<file path="config.mk">
export PLATFORM = ihp-sg13g2
export DESIGN_NAME = icm_buffer_refill_client
export DESIGN_NICKNAME = d
export VERILOG_FILES = /design/src/rtl/icm_buffer_refill_client.sv
export SDC_FILE = /design/constraint.sdc
export NUM_CORES = 1
export LEC_CHECK = 0
export BUFFER_PORTS_ARGS = -buffer_cell sg13g2_buf_2
export CORE_AREA = 35 35 453 456
export CTS_CLUSTER_SIZE = 6
export DETAILED_ROUTE_END_ITERATION = 8
export DIE_AREA = 0 0 488 491
export HOLD_SLACK_MARGIN = 0.03
export PLACE_DENSITY = 0.46
export SYNTH_ARGS = -nofsm -noshare
export SYNTH_HDL_FRONTEND = slang
export SYNTH_SLANG_ARGS = --single-unit
</file>
<file path="constraint.sdc">
create_clock -name clk -period 21.2 [get_ports clk]
set_input_delay 2.12 -clock clk [delete_from_list [all_inputs] [get_ports clk]]
set_output_delay 2.12 -clock clk [all_outputs]
set_load 0.02 [all_outputs]
</file>
<file path="src/rtl/icm_buffer_refill_client.sv">
// rtl/icm_buffer_refill_client.sv - ICM buffer get/set initiator with blocking miss refill over DMA
// Lookups pass straight through as gets; responses are serialised by one FSM so order is preserved.
module icm_buffer_refill_client #(
  parameter int CACHE_ADDR_WIDTH    = 20,
  parameter int CACHE_ENTRY_WIDTH   = 256,
  parameter int PHYSICAL_ADDR_WIDTH = 64,
  parameter int REQ_TAG_WIDTH       = 8,
  parameter int OUTSTANDING_MAX     = 4
) (
  input  logic                                                          clk,
  input  logic                                                          rst,
  input  logic                                                          lkp_req_valid,
  input  logic [REQ_TAG_WIDTH+PHYSICAL_ADDR_WIDTH+CACHE_ADDR_WIDTH-1:0] lkp_req_head,
  output logic                                                          lkp_req_ready,
  output logic                                                          lkp_rsp_valid,
  output logic [REQ_TAG_WIDTH+CACHE_ADDR_WIDTH-1:0]                     lkp_rsp_head,
  output logic [CACHE_ENTRY_WIDTH-1:0]                                  lkp_rsp_data,
  input  logic                                                          lkp_rsp_ready,
  output logic                                                          get_req_valid,
  output logic [REQ_TAG_WIDTH+PHYSICAL_ADDR_WIDTH+CACHE_ADDR_WIDTH-1:0] get_req_head,
  input  logic                                                          get_req_ready,
  input  logic                                                          get_rsp_valid,
  input  logic [REQ_TAG_WIDTH+PHYSICAL_ADDR_WIDTH+CACHE_ADDR_WIDTH:0]   get_rsp_head,
  input  logic [CACHE_ENTRY_WIDTH-1:0]                                  get_rsp_data,
  output logic                                                          get_rsp_ready,
  output logic                                                          set_req_valid,
  output logic [CACHE_ADDR_WIDTH-1:0]                                   set_req_head,
  output logic [CACHE_ENTRY_WIDTH-1:0]                                  set_req_data,
  input  logic                                                          set_req_ready,
  output logic                                                          dma_rd_req_valid,
  output logic [PHYSICAL_ADDR_WIDTH-1:0]                                dma_rd_req_addr,
  input  logic                                                          dma_rd_req_ready,
  input  logic                                                          dma_rd_rsp_valid,
  input  logic [CACHE_ENTRY_WIDTH-1:0]                                  dma_rd_rsp_data,
  output logic                                                          dma_rd_rsp_ready
);

  localparam int HW    = REQ_TAG_WIDTH + PHYSICAL_ADDR_WIDTH + CACHE_ADDR_WIDTH;
  localparam int CNT_W = $clog2(OUTSTANDING_MAX) + 1;

  typedef enum logic [2:0] {
    S_IDLE,
    S_HIT_OUT,
    S_DMA_REQ,
    S_DMA_WAIT,
    S_FILL
  } state_t;

  state_t                         state, state_nxt;
  logic [CNT_W-1:0]               cnt;
  logic [HW-1:0]                  cap_head;
  logic [CACHE_ENTRY_WIDTH-1:0]   cap_data;
  logic                           set_done, rsp_done;
  logic                           can_issue, get_fire, rsp_fire;
  logic                           get_rsp_fire, dma_rsp_fire, set_fire;

  // Reset gating keeps the request handshake quiet while rst is held.
  assign can_issue     = (cnt < CNT_W'(OUTSTANDING_MAX)) & ~rst;
  assign get_req_valid = lkp_req_valid & can_issue;
  assign lkp_req_ready = get_req_ready & can_issue;
  assign get_req_head  = lkp_req_head;

  assign get_fire     = get_req_valid & get_req_ready;
  assign rsp_fire     = lkp_rsp_valid & lkp_rsp_ready;
  assign get_rsp_fire = get_rsp_valid & get_rsp_ready;
  assign dma_rsp_fire = dma_rd_rsp_valid & dma_rd_rsp_ready;
  assign set_fire     = set_req_valid & set_req_ready;

  assign lkp_rsp_head    = {cap_head[HW-1 -: REQ_TAG_WIDTH], cap_head[CACHE_ADDR_WIDTH-1:0]};
  assign lkp_rsp_data    = cap_data;
  assign set_req_head    = cap_head[CACHE_ADDR_WIDTH-1:0];
  assign set_req_data    = cap_data;
  assign dma_rd_req_addr = cap_head[CACHE_ADDR_WIDTH +: PHYSICAL_ADDR_WIDTH];

  always_ff @(posedge clk or posedge rst) begin
    if (rst) begin
      cnt <= '0;
    end else begin
      case ({get_fire, rsp_fire})
        2'b10:   cnt <= cnt + CNT_W'(1);
        2'b01:   cnt <= cnt - CNT_W'(1);
        default: cnt <= cnt;
      endcase
    end
  end

  always_ff @(posedge clk or posedge rst) begin
    if (rst) begin
      state    <= S_IDLE;
      cap_head <= '0;
      cap_data <= '0;
      set_done <= 1'b0;
      rsp_done <= 1'b0;
    end else begin
      state <= state_nxt;
      if (state == S_IDLE && get_rsp_fire) begin
        cap_head <= get_rsp_head[HW-1:0];
        cap_data <= get_rsp_data;
      end
      if (state == S_DMA_WAIT && dma_rsp_fire) begin
        cap_data <= dma_rd_rsp_data;
        set_done <= 1'b0;
        rsp_done <= 1'b0;
      end
      // In FILL the set and the response retire independently.
      if (state == S_FILL) begin
        if (set_fire) set_done <= 1'b1;
        if (rsp_fire) rsp_done <= 1'b1;
      end
    end
  end

  always_comb begin
    state_nxt        = state;
    get_rsp_ready    = 1'b0;
    lkp_rsp_valid    = 1'b0;
    set_req_valid    = 1'b0;
    dma_rd_req_valid = 1'b0;
    dma_rd_rsp_ready = 1'b0;
    case (state)
      S_IDLE: begin
        get_rsp_ready = ~rst;
        if (get_rsp_valid & ~rst)
          state_nxt = get_rsp_head[HW] ? S_HIT_OUT : S_DMA_REQ;
      end
      S_HIT_OUT: begin
        lkp_rsp_valid = 1'b1;
        if (lkp_rsp_ready) state_nxt = S_IDLE;
      end
      S_DMA_REQ: begin
        dma_rd_req_valid = 1'b1;
        if (dma_rd_req_ready) state_nxt = S_DMA_WAIT;
      end
      S_DMA_WAIT: begin
        dma_rd_rsp_ready = 1'b1;
        if (dma_rd_rsp_valid) state_nxt = S_FILL;
      end
      S_FILL: begin
        set_req_valid = ~set_done;
        lkp_rsp_valid = ~rsp_done;
        if ((set_done | set_req_ready) & (rsp_done | lkp_rsp_ready)) state_nxt = S_IDLE;
      end
      default: state_nxt = S_IDLE;
    endcase
  end

endmodule

</file>
# Word level (Yosys, flattened, before mapping)
# Index checks and enable logic that the tools add are counted.
totals:
  wordCells: 62
  register_bits: 356
  in_bits: 706
classes:
  n_addsub: 2
  bitwise_logic: 15
  n_eq_ne: 11
  muxes: 21
  reduce_logical: 6
  n_lt_le_gt_ge: 1
op_table:
  columns: ["cell", "count"]
  rows:
  - ["256-bit 2-to-1 mux", 2]
  - ["3-bit 2-to-1 mux", 5]
  - ["3-bit one-hot mux with 5 select lines", 1]
  - ["1-bit AND", 10]
  - ["1-bit 2-to-1 mux", 10]
  - ["3-bit by 2-bit == test with 1-bit output, second input constant", 2]
  - ["2-bit != test, second input constant", 3]
  - ["3-bit one-hot mux with 2 select lines", 1]
  - ["5-bit AND reduction", 1]
  - ["2-bit by 1-bit != test with 1-bit output, second input constant", 2]
  - ["2-bit nonzero test", 2]
  - ["3-bit by 1-bit adder with 3-bit output, second input constant", 1]
  - ["3-bit by 1-bit == test with 1-bit output, second input constant", 1]
  - ["3-bit == test, second input constant", 1]
  - ["3-bit zero test", 1]
  - ["3-bit < comparator, second input constant", 1]
  - ["1-bit NOT", 3]
  - ["3-bit by 1-bit subtractor with 3-bit output, second input constant", 1]
  - ["2-bit by 1-bit == test with 1-bit output, second input constant", 1]
  - ["2-bit == test, second input constant", 1]
  - ["1-bit logical AND", 2]
  - ["2-bit 2-to-1 mux", 1]
  - ["1-bit OR", 2]
  - ["1-bit one-hot mux with 2 select lines", 1]

# Longest topological paths before layout
# Gate-level depths: netlist of run 1.
logic_depth:
  word_depth: 7
  mapped_depth: 8

# Worst setup path after synthesis of run 1
# Ideal clock, no wire load.
synth_path:
  path_type: "input port to output port"
  start: "input port rst"
  end: "output port get_rsp_ready"
  required_ns: 19.080
  path_slack_ns: 16.666
  arrival_ns: 2.414
  cell_stages: 1
  path_cell_list: "nor4_1"
synth_between:
  elab_chain_cells: 2
synth_lines:
  columns: ["element", "line", "text"]
  rows:
  - ["from (decl)", "11", "input logic rst,"]
  - ["1-bit NOT", "122", "get_rsp_ready = ~rst;"]
  - ["1-bit 2-to-1 mux", "120", "case (state)"]
  - ["to (decl)", "25", "output logic get_rsp_ready,"]
# No other way between the ends.

# Final worst setup path of run 1
layout_path:
  start: "input port rst"
  end: "output port lkp_req_ready"
layout_between:
  elab_chain_cells: 3
layout_lines:
  columns: ["element", "line", "text"]
  rows:
  - ["1-bit NOT", "58", "assign can_issue = (cnt < CNT_W'(OUTSTANDING_MAX)) & ~rst;"]
  - ["1-bit AND", "58", null]
  - ["1-bit AND", "60", "assign lkp_req_ready = get_req_ready & can_issue;"]
  - ["to (decl)", "14", "output logic lkp_req_ready,"]
# No other way between the ends.

==> impl_metrics.env, run 1 <==
export IMPL_status="complete, but fails checks"
export IMPL_violations="max-fanout violations"
export IMPL_drive_above_1_share_pct=43.3
export IMPL_drc=0
export IMPL_regArea_mm2=0.0174
export IMPL_power_density_mw_per_mm2=82.5
export IMPL_crit_fanout=4
export IMPL_cts_root_buf="buf_16"
export IMPL_synth_area_leaders="dfrbpq_1 52%, buf_1 8.0%, o21ai_1 7.0%, and2_1 7.0%, a21oi_1 6.7%"
export IMPL_hold_class="reg2reg"
export IMPL_holdBufCountCts=0
export IMPL_place_gp_congestion=0.710
export IMPL_viasPerCell=5.79
export IMPL_first_pass_iters=4
export IMPL_cts_resized=0
export IMPL_rsz0062_at_grt="no"
export IMPL_numClockSinks=356
export IMPL_dp_hpwl_um=168000
export IMPL_cpMostUsedCell="buf_2"
export IMPL_core_area_mm2=0.174
export IMPL_grt_pass1_wl_um=231000
export IMPL_routedWlPerCell_um=60.4
export IMPL_clk_latency_ns=0.34
export IMPL_irDropWorstVdd_mv=2.58
export IMPL_antenna_found_initial=2
export IMPL_path_cells="buf_2 -> nor2_1 -> and2_1 -> buf_2"
export IMPL_tightest_slew_ns=0.425
export IMPL_drv_fanout=1
export IMPL_num_vias=17929
export IMPL_grt_usage_pct=9.64
export IMPL_dr_first_iter_drc_count=928
export IMPL_postLayoutCellArea_mm2=0.0452
export IMPL_fin_crit_ns=4.74
export IMPL_grt_remaining_overflow=0
export IMPL_crit_path_top_delay_cell="nor2_1"
export IMPL_syn_area_per_cell_um2=16.6
export IMPL_crit_path_start_kind="input port"
export IMPL_slew_viol_final=0
export IMPL_cts_setup_buffers=0
export IMPL_required_ns=19.08
export IMPL_drt_wl_total_um=187000
export IMPL_relSlewSlack_pct=83.1
export IMPL_crit_buf_inv=2
export IMPL_yosysSeqAreaShare_pct=51.8
export IMPL_ant_nets=0
export IMPL_cp_arrival_ns=2.62
export IMPL_cp_end_kind="primary output"
export IMPL_hold_depth=1
export IMPL_crit_family="simple AND/OR/NAND/NOR gates"
export IMPL_final_fill_count=12096
export IMPL_fin_cells=3095
export IMPL_cellLeakagePower_nw=8290
export IMPL_dieArea_mm2=0.240
export IMPL_pre_cts_ws_ns=16.43
export IMPL_drv_cap=0
export IMPL_yosys_area_top_type="dfrbpq_1"
export IMPL_synth_nets=2730
export IMPL_ys_seq_elements=356
export IMPL_final_hold_viol_count=0
export IMPL_cp_num_cells=4
export IMPL_setup_viol=0
export IMPL_floorplan_initialDensity_pct=19.4
export IMPL_place_area_mm2=0.0416
export IMPL_clk_pin_slew_ns=0.02
export IMPL_r2r_cells=14
export IMPL_final_period_utilization_pct=22.4
export IMPL_syn_inst=2024
export IMPL_grt_start_max_net_pins=17
export IMPL_fin_tns_setup_ns=0
export IMPL_yosysWarnings=1
export IMPL_cts_inserted_buffers=77
export IMPL_io_pins=1429
export IMPL_cts_tree="built"
export IMPL_placedCellCount=3012
export IMPL_areaGrowthSynthToFinish_pct=34.4
export IMPL_grt_pass1_vias=19260
export IMPL_rows=110
export IMPL_port_buffers=1244
export IMPL_clockBufferDepth=3
export IMPL_reg2reg_slack_ns=18.46
export IMPL_cts_htree_levels=4
export IMPL_skew_ns=0.0149
export IMPL_nets=3797
export IMPL_nWellTaps=0
export IMPL_multi_input_area_mm2=0.0110
export IMPL_path_class="in2out"
export IMPL_fin_ws_ns=16.46
export IMPL_synth_cell_types=30
export IMPL_synth_area_mm2=0.0337
export IMPL_slowest_delay_ns=0.18
export IMPL_yosys_area_top_type_share_pct=51.8
export IMPL_die_w_um=488
export IMPL_die_y_um=491
export IMPL_max_freq_mhz=211
==> worst register-to-register path: cells and delay by family, from the launching register on <==
kind | cells | stage delay (ns)
AO/OA/AOI/OAI | 1 | 0.04
AND/OR/NAND/NOR | 3 | 0.44
buffers and inverters | 10 | 1.88
flip-flops | 1 | 0.24
==> final cells by class <==
cell class | instances | share of cell area [%]
multi-input combinational | 1163 | 24.4
timing repair buffer | 1485 | 28.8
inverter | 8 | 0.0962
sequential | 356 | 38.5
antenna | 1 | 0.0120
clock buffer | 81 | 8.12
clock inverter | 1 | 0.0241
==> routing by layer <==
layer	GRT usage, %	wire length [um]	share of wire (%)
Metal4	0.633	4120	2.2
Metal5	0.193	1130	0.60
Metal3	17.0	91100	49
Metal2	21.0	90700	48
==> sequential cells by signal (all words and copies together), names as in the netlist <==
name,flops
state,3
rsp_done,1
lkp_rsp_data,256
cap_head,92
cnt,3
set_done,1
==> cell usage in the layout, fill, tap and decap left out, types with 6 or more instances in the layout <==
| cell type | count |
|---|---|
| inv_1 | 8 |
| a21oi_2 | 10 |
| and2_1 | 260 |
| mux2_1 | 93 |
| nor2_1 | 6 |
| o21ai_1 | 261 |
| buf_16 | 81 |
| buf_2 | 1244 |
| buf_1 | 241 |
| nand2_1 | 260 |
| a21oi_1 | 249 |
| dfrbpq_1 | 356 |
==> synth_stat cells (all sizes together) <==
master    n
buf     497
a22oi     3
nand4     1
mux2     93
inv       8
nor4      2
a21o      1
nand3     2
nor3      4
or4       1
nand2   260
nor2b     3
dfrbpq  356
a21oi   259
o21ai   261
nor2      6
nand3b    1
and4      1
and2    260
xnor2     3
nand2b    2
==> logic make-up (layout without fill, tap and decap cells) <==
family / Yosys count / after routing / synth area share [%]
multiplexers: 93 / 93 / 5.01
AND/OR/NAND/NOR: 543 / 543 / 13.3
XOR/XNOR: 3 / 3 / 0.129
AO/OA/AOI/OAI: 524 / 524 / 14.3
other: 0 / 1 / 0
flip-flops: 356 / 356 / 51.8
buffers and inverters: 505 / 1575 / 15.4
==> through the flow <==
step / util [%] / hold WS (ns) / power (W)
2_1_floorplan: - / 0.271 / 0.00225
3_3_place_gp: 23.9 / 0.289 / 0.00296
3_5_place_dp: 23.9 / 0.290 / 0.00295
4_1_cts: 26.1 / 0.303 / 0.00376
5_1_grt: 26.1 / 0.320 / 0.00389
6_report: 26.1 / 0.294 / 0.00373
==> where the power goes <==
group	internal [W]	switching (W)
clock network	0.000554	0.000254
logic	0.000477	0.000842
registers	0.00135	0.000249
total	0.00238	0.00135
==> final timing paths <==
path                          start                 to
max in group asynchronous       rst       cap_head[29]
max reg2reg                state[1]  lkp_rsp_data[227]
min in group asynchronous       rst   lkp_rsp_data[49]
min reg2reg                  cnt[1]             cnt[1]
min                          cnt[1]             cnt[1]
max                             rst      lkp_req_ready
Note: power is estimated with default switching activity, not from simulation.
==> inputs of run 2 (changes only) <==
Settings changed: CORE_AREA 35 35 453 456 to 35 35 455 458, DIE_AREA 0 0 488 491 to 0 0 490 493.
Clock period 21.2 ns to 4.8 ns, I/O delays scaled along.
==> run 2 against run 1 <==
Compared with the run above: the flow still finishes with violations (max-fanout violations); clock power rose to 4.4 times the previous value; total power rose to 4.4 times the previous value; combinational power rose to 4.4 times the previous value; sequential share of layout area fell by 0.10 points; clock skew fell by 0.0060 ns.
==> impl_metrics.env, run 2 (synthesized netlist as in run 1, its figures left out) <==
export IMPL_multi_input_area_mm2=0.0110
export IMPL_r2r_end="lkp_rsp_data[210]"
export IMPL_grt_usage_pct=9.42
export IMPL_drc=0
export IMPL_clk_latency_ns=0.34
export IMPL_drv_cap=0
export IMPL_r2r_cells=8
export IMPL_crit_fanout=8
export IMPL_drv_fanout=1
export IMPL_layout_commonest_cell="buf_2"
export IMPL_place_gp_congestion=0.696
export IMPL_crit_path_end="lkp_rsp_data[210]"
export IMPL_final_fill_count=12250
export IMPL_relSlewSlack_pct=60.6
export IMPL_port_buffers=1244
export IMPL_antenna_found_initial=1
export IMPL_clk_pin_slew_ns=0.02
export IMPL_floorplan_initialDensity_pct=19.1
export IMPL_skew_ns=0.00892
export IMPL_grt_pass1_vias=19379
export IMPL_largest_reg_flops=256
export IMPL_rows=111
export IMPL_cts_inserted_buffers=77
export IMPL_routedWlPerCell_um=59.0
export IMPL_areaGrowthSynthToFinish_pct=34.8
export IMPL_drive_above_1_share_pct=43.5
export IMPL_slew_viol_final=0
export IMPL_cp_arrival_ns=2.65
export IMPL_cts_setup_buffers=0
export IMPL_hold_class="reg2reg"
export IMPL_regArea_mm2=0.0174
export IMPL_nets=3810
export IMPL_grt_remaining_overflow=0
export IMPL_clockBufferDepth=3
export IMPL_ant_nets=0
export IMPL_antenna_cells=0
export IMPL_grt_pass1_wl_um=229000
export IMPL_setup_viol=0
export IMPL_dp_hpwl_um=164000
export IMPL_final_hold_viol_count=0
export IMPL_path_class="in2reg"
export IMPL_dr_first_iter_drc_count=997
export IMPL_rsz0062_at_grt="no"
export IMPL_die_w_um=490
export IMPL_core_area_mm2=0.176
export IMPL_utilization_pct=25.8
export IMPL_most_common_layout_cells="1254 x buf_2, 356 x dfrbpq_1, 261 x o21ai_1"
export IMPL_cts_tree="built"
export IMPL_io_pins=1429
export IMPL_nWellTaps=0
export IMPL_reg2reg_slack_ns=2.42
export IMPL_rr_startpoint="state[2]"
export IMPL_grt_start_max_net_pins=17
export IMPL_cp_startpoint="rst"
export IMPL_max_freq_mhz=407
export IMPL_holdBufCountCts=0
export IMPL_hold_depth=1
export IMPL_cts_htree_levels=4
export IMPL_final_period_utilization_pct=51.2
export IMPL_cp_end_kind="register"
export IMPL_num_vias=17875
export IMPL_cellLeakagePower_nw=8440
export IMPL_tightest_slew_ns=0.988
export IMPL_status="complete, but fails checks"
export IMPL_power_density_mw_per_mm2=362
export IMPL_crit_path_start_kind="input port"
export IMPL_die_y_um=493
export IMPL_dieArea_mm2=0.242
export IMPL_first_pass_iters=4
export IMPL_irDropWorstVdd_mv=4.86
export IMPL_viasPerCell=5.75
export IMPL_drt_wl_total_um=183000
export IMPL_cts_root_buf="buf_16"
export IMPL_violations="max-fanout violations"
export IMPL_required_ns=5.00
export IMPL_cts_resized=0
export IMPL_numClockSinks=356
export IMPL_fin_tns_setup_ns=0
export IMPL_fin_crit_ns=2.46
==> run 2: cell count changes in the layout (fill, tap and decap cells not counted), sizes merged <==
cell | before | now
buf | 1566 | 1579
antennanp | 1 | 0
==> run 2: critical path, cell delays in order <==
cell and delay (ns):
buf_2 0.08, nand2b_2 0.13, nor4_2 0.75, buf_4 0.38, buf_1 0.17, buf_1 0.19
buf_1 0.20, and2_1 0.14, a21oi_2 0.03, o21ai_1 0.09
==> run 2: per-layer routing <==
layer / track usage (%) / wire (um)
Metal2: 20.4 / 88900
Metal3: 17.0 / 90200
Metal4: 0.382 / 3370
Metal5: 0.177 / 1010
==> run 2: area by class of cell <==
cell class	instances	area share [%]
clock buffers	81	8.10
clock inverters	1	0.0240
multi-input cells	1163	24.3
flip-flops and latches	356	38.4
repair buffers	1498	29.0
inverters	8	0.100
==> run 2: how the worst min path moves through the flow <==
| stage | end | slack [ns] | from |
|---|---|---|---|
| after global routing | lkp_rsp_data[101] | 0.14 | dma_rd_rsp_data[101] |
| after global placement | cnt[1] | 0.29 | cnt[1] |
| final | cnt[1] | 0.30 | cnt[1] |
| after floorplan | cnt[1] | 0.27 | cnt[1] |
| after detailed placement | cnt[1] | 0.29 | cnt[1] |
| after CTS | lkp_rsp_data[88] | 0.16 | dma_rd_rsp_data[88] |
==> run 2: stage by stage <==
stage               cell area [um2]  setup WS [ns]  hold slack (ns)  total power [W]  std cells
floorplan                     33700           1.09            0.271          0.00987       2024
global placement              41700           1.85            0.285           0.0130       3025
detailed placement            41700           1.81            0.286           0.0130       3025
CTS                           45400           2.23            0.160           0.0166       3107
global route                  45400           2.08            0.143           0.0172       3107
finish                        45400           2.34            0.296           0.0164       3107
==> run 2: report_power, final <==
group          internal (W)  switching (W)
Sequential          0.00596        0.00108
Clock               0.00245        0.00111
Combinational       0.00212        0.00369
Total                0.0105        0.00589
==> inputs of run 3 (changes only) <==
Clock period 4.8 ns to 2.48 ns, I/O delays scaled along.
==> run 3 against run 2 <==
Compared with the run above: the run still ends with max-fanout violations unresolved; routed wire length increased by 5.0%; register-to-register slack lost 2.1 ns; sequential power increased by 95%; highest routed layer unchanged.
==> impl_metrics.env, run 3 (synthesized netlist as in run 1, its figures left out) <==
export IMPL_status="complete, but fails checks"
export IMPL_violations="max-fanout violations"
export IMPL_clk_latency_ns=0.34
export IMPL_rsz0062_at_grt="no"
export IMPL_drv_fanout=1
export IMPL_grt_pass1_vias=21125
export IMPL_drc=0
export IMPL_final_hold_viol_count=0
export IMPL_io_pins=1429
export IMPL_areaGrowthSynthToFinish_pct=53.3
export IMPL_crit_path_top_delay_cell="or4_1"
export IMPL_place_area_mm2=0.0419
export IMPL_cp_arrival_ns=2.34
export IMPL_crit_path_end="lkp_rsp_data[124]"
export IMPL_postLayoutCellArea_mm2=0.0516
export IMPL_crit_family="buffers and inverters"
export IMPL_clk_pin_slew_ns=0.02
export IMPL_utilization_pct=29.3
export IMPL_clockBufferDepth=3
export IMPL_core_area_mm2=0.176
export IMPL_slew_viol_final=0
export IMPL_cp_startpoint="state[1]"
export IMPL_die_w_um=490
export IMPL_cts_setup_buffers=0
export IMPL_cts_inserted_buffers=77
export IMPL_irDropWorstVdd_mv=16.3
export IMPL_antenna_found_initial=0
export IMPL_grt_remaining_overflow=0
export IMPL_tightest_slew_ns=0.402
export IMPL_reg2reg_slack_ns=0.35
export IMPL_pre_cts_ws_ns=0.621
export IMPL_fin_tns_setup_ns=0
export IMPL_numClockSinks=356
export IMPL_fin_crit_ns=2.13
export IMPL_dr_first_iter_drc_count=1199
export IMPL_fin_ws_ns=0.355
export IMPL_rr_startpoint="state[1]"
export IMPL_grt_pass1_wl_um=243000
export IMPL_nWellTaps=0
export IMPL_grt_usage_pct=9.89
export IMPL_path_cells="buf_1 -> or4_1 -> buf_1 -> buf_1 -> buf_1 -> a21oi_1 -> o21ai_1 -> dlygate4sd3_1"
export IMPL_cellLeakagePower_nw=8180
export IMPL_place_gp_congestion=0.694
export IMPL_final_period_utilization_pct=85.7
export IMPL_crit_buf_inv=5
export IMPL_crit_fanout=8
export IMPL_drt_wl_total_um=193000
export IMPL_cp_end_kind="register"
export IMPL_routedWlPerCell_um=55.2
export IMPL_viasPerCell=5.65
export IMPL_cts_resized=0
export IMPL_drv_cap=0
export IMPL_cp_num_cells=8
export IMPL_rows=111
export IMPL_r2r_end="lkp_rsp_data[124]"
export IMPL_num_vias=19677
export IMPL_path_class="reg2reg"
export IMPL_r2r_cells=8
export IMPL_required_ns=2.70
export IMPL_skew_ns=0.00731
export IMPL_cts_htree_levels=4
export IMPL_nets=4188
export IMPL_ant_nets=0
export IMPL_die_y_um=493
export IMPL_cts_root_buf="buf_16"
export IMPL_cpMostUsedCell="buf_1"
export IMPL_dieArea_mm2=0.242
export IMPL_setup_viol=0
export IMPL_relSlewSlack_pct=84.0
export IMPL_dp_hpwl_um=169000
export IMPL_hold_class="in2reg"
export IMPL_slowest_delay_ns=0.39
export IMPL_antenna_cells=0
export IMPL_layout_commonest_cell="buf_2"
export IMPL_floorplan_initialDensity_pct=19.1
export IMPL_port_buffers=1244
export IMPL_most_common_layout_cells="1255 x buf_2, 368 x dlygate4sd3_1, 356 x dfrbpq_1"
export IMPL_max_freq_mhz=471
export IMPL_crit_path_start_kind="register"
export IMPL_cts_tree="built"
export IMPL_drive_above_1_share_pct=39.1
export IMPL_grt_start_max_net_pins=17
export IMPL_first_pass_iters=5
export IMPL_power_density_mw_per_mm2=633
export IMPL_largest_reg_flops=256
run 3: changes by cell type in the layout (fill, tap and decap cells not counted):
cell / before / now
buf_8: 0 / 9
dlygate4sd3_1: 0 / 368
inv_4: 1 / 2
buf_2: 1254 / 1255
buf_1: 242 / 243
inv_2: 1 / 0
buf_4: 2 / 1
run 3: per-layer routing:
layer   share of wire [%]  routed length (um)  vias to the layer above  track usage, %
Metal5             0.0036                   7                        -               0
Metal4                1.9                3670                        4           0.386
Metal3                 48               93200                      316            17.4
Metal2                 50               95600                     9786            22.2
Metal1                  -                   -                     9571               -
run 3: what timing repair did:
item	CTS	global route
endpoints found under the setup margin	0	0
endpoints found under the hold margin	335	2
hold buffers	366	2
run 3: how the worst min path moves through the flow:
stage,endpoint,slack (ns),cells after the start,from
after global routing,set_done,0.03,3,set_req_ready
after global placement,cnt[1],0.29,1,cnt[1]
after floorplan,cnt[1],0.27,1,cnt[1]
after CTS,lkp_rsp_data[57],0.03,3,dma_rd_rsp_data[57]
after detailed placement,cnt[1],0.29,1,cnt[1]
final,set_done,0.11,3,set_req_ready
run 3: metrics by stage:
step	hold slack (ns)	instances	total power (W)
6_report	0.112	3485	0.0327
5_1_grt	0.0325	3485	0.0342
4_1_cts	0.0305	3483	0.0330
3_5_place_dp	0.290	3035	0.0253
3_3_place_gp	0.286	3035	0.0253
2_1_floorplan	0.271	2024	0.0191
run 3: worst reg2reg max path, delay by kind of cell (launching register included):
family / cells / stage delay [ns]
buffers and inverters: 5 / 1.22
AOI/OAI and AO/OA: 2 / 0.18
DFF: 1 / 0.21
and+or+nand+nor: 1 / 0.39
run 3: where the power goes:
group | switching [W] | total, W | internal [W]
logic | 0.00737 | 0.0121 | 0.00472
clock network | 0.00218 | 0.00693 | 0.00474
registers | 0.00213 | 0.0137 | 0.0115
total | 0.0117 | 0.0327 | 0.0210
run 3: cell type report:
type,count,area (um2)
clock buffer,81,3670
clock inverter,1,10.9
fill,11891,124000
inverter,8,49.0
multi-input combinational,1163,11000
sequential,356,17400
timing repair buffer,1876,19400
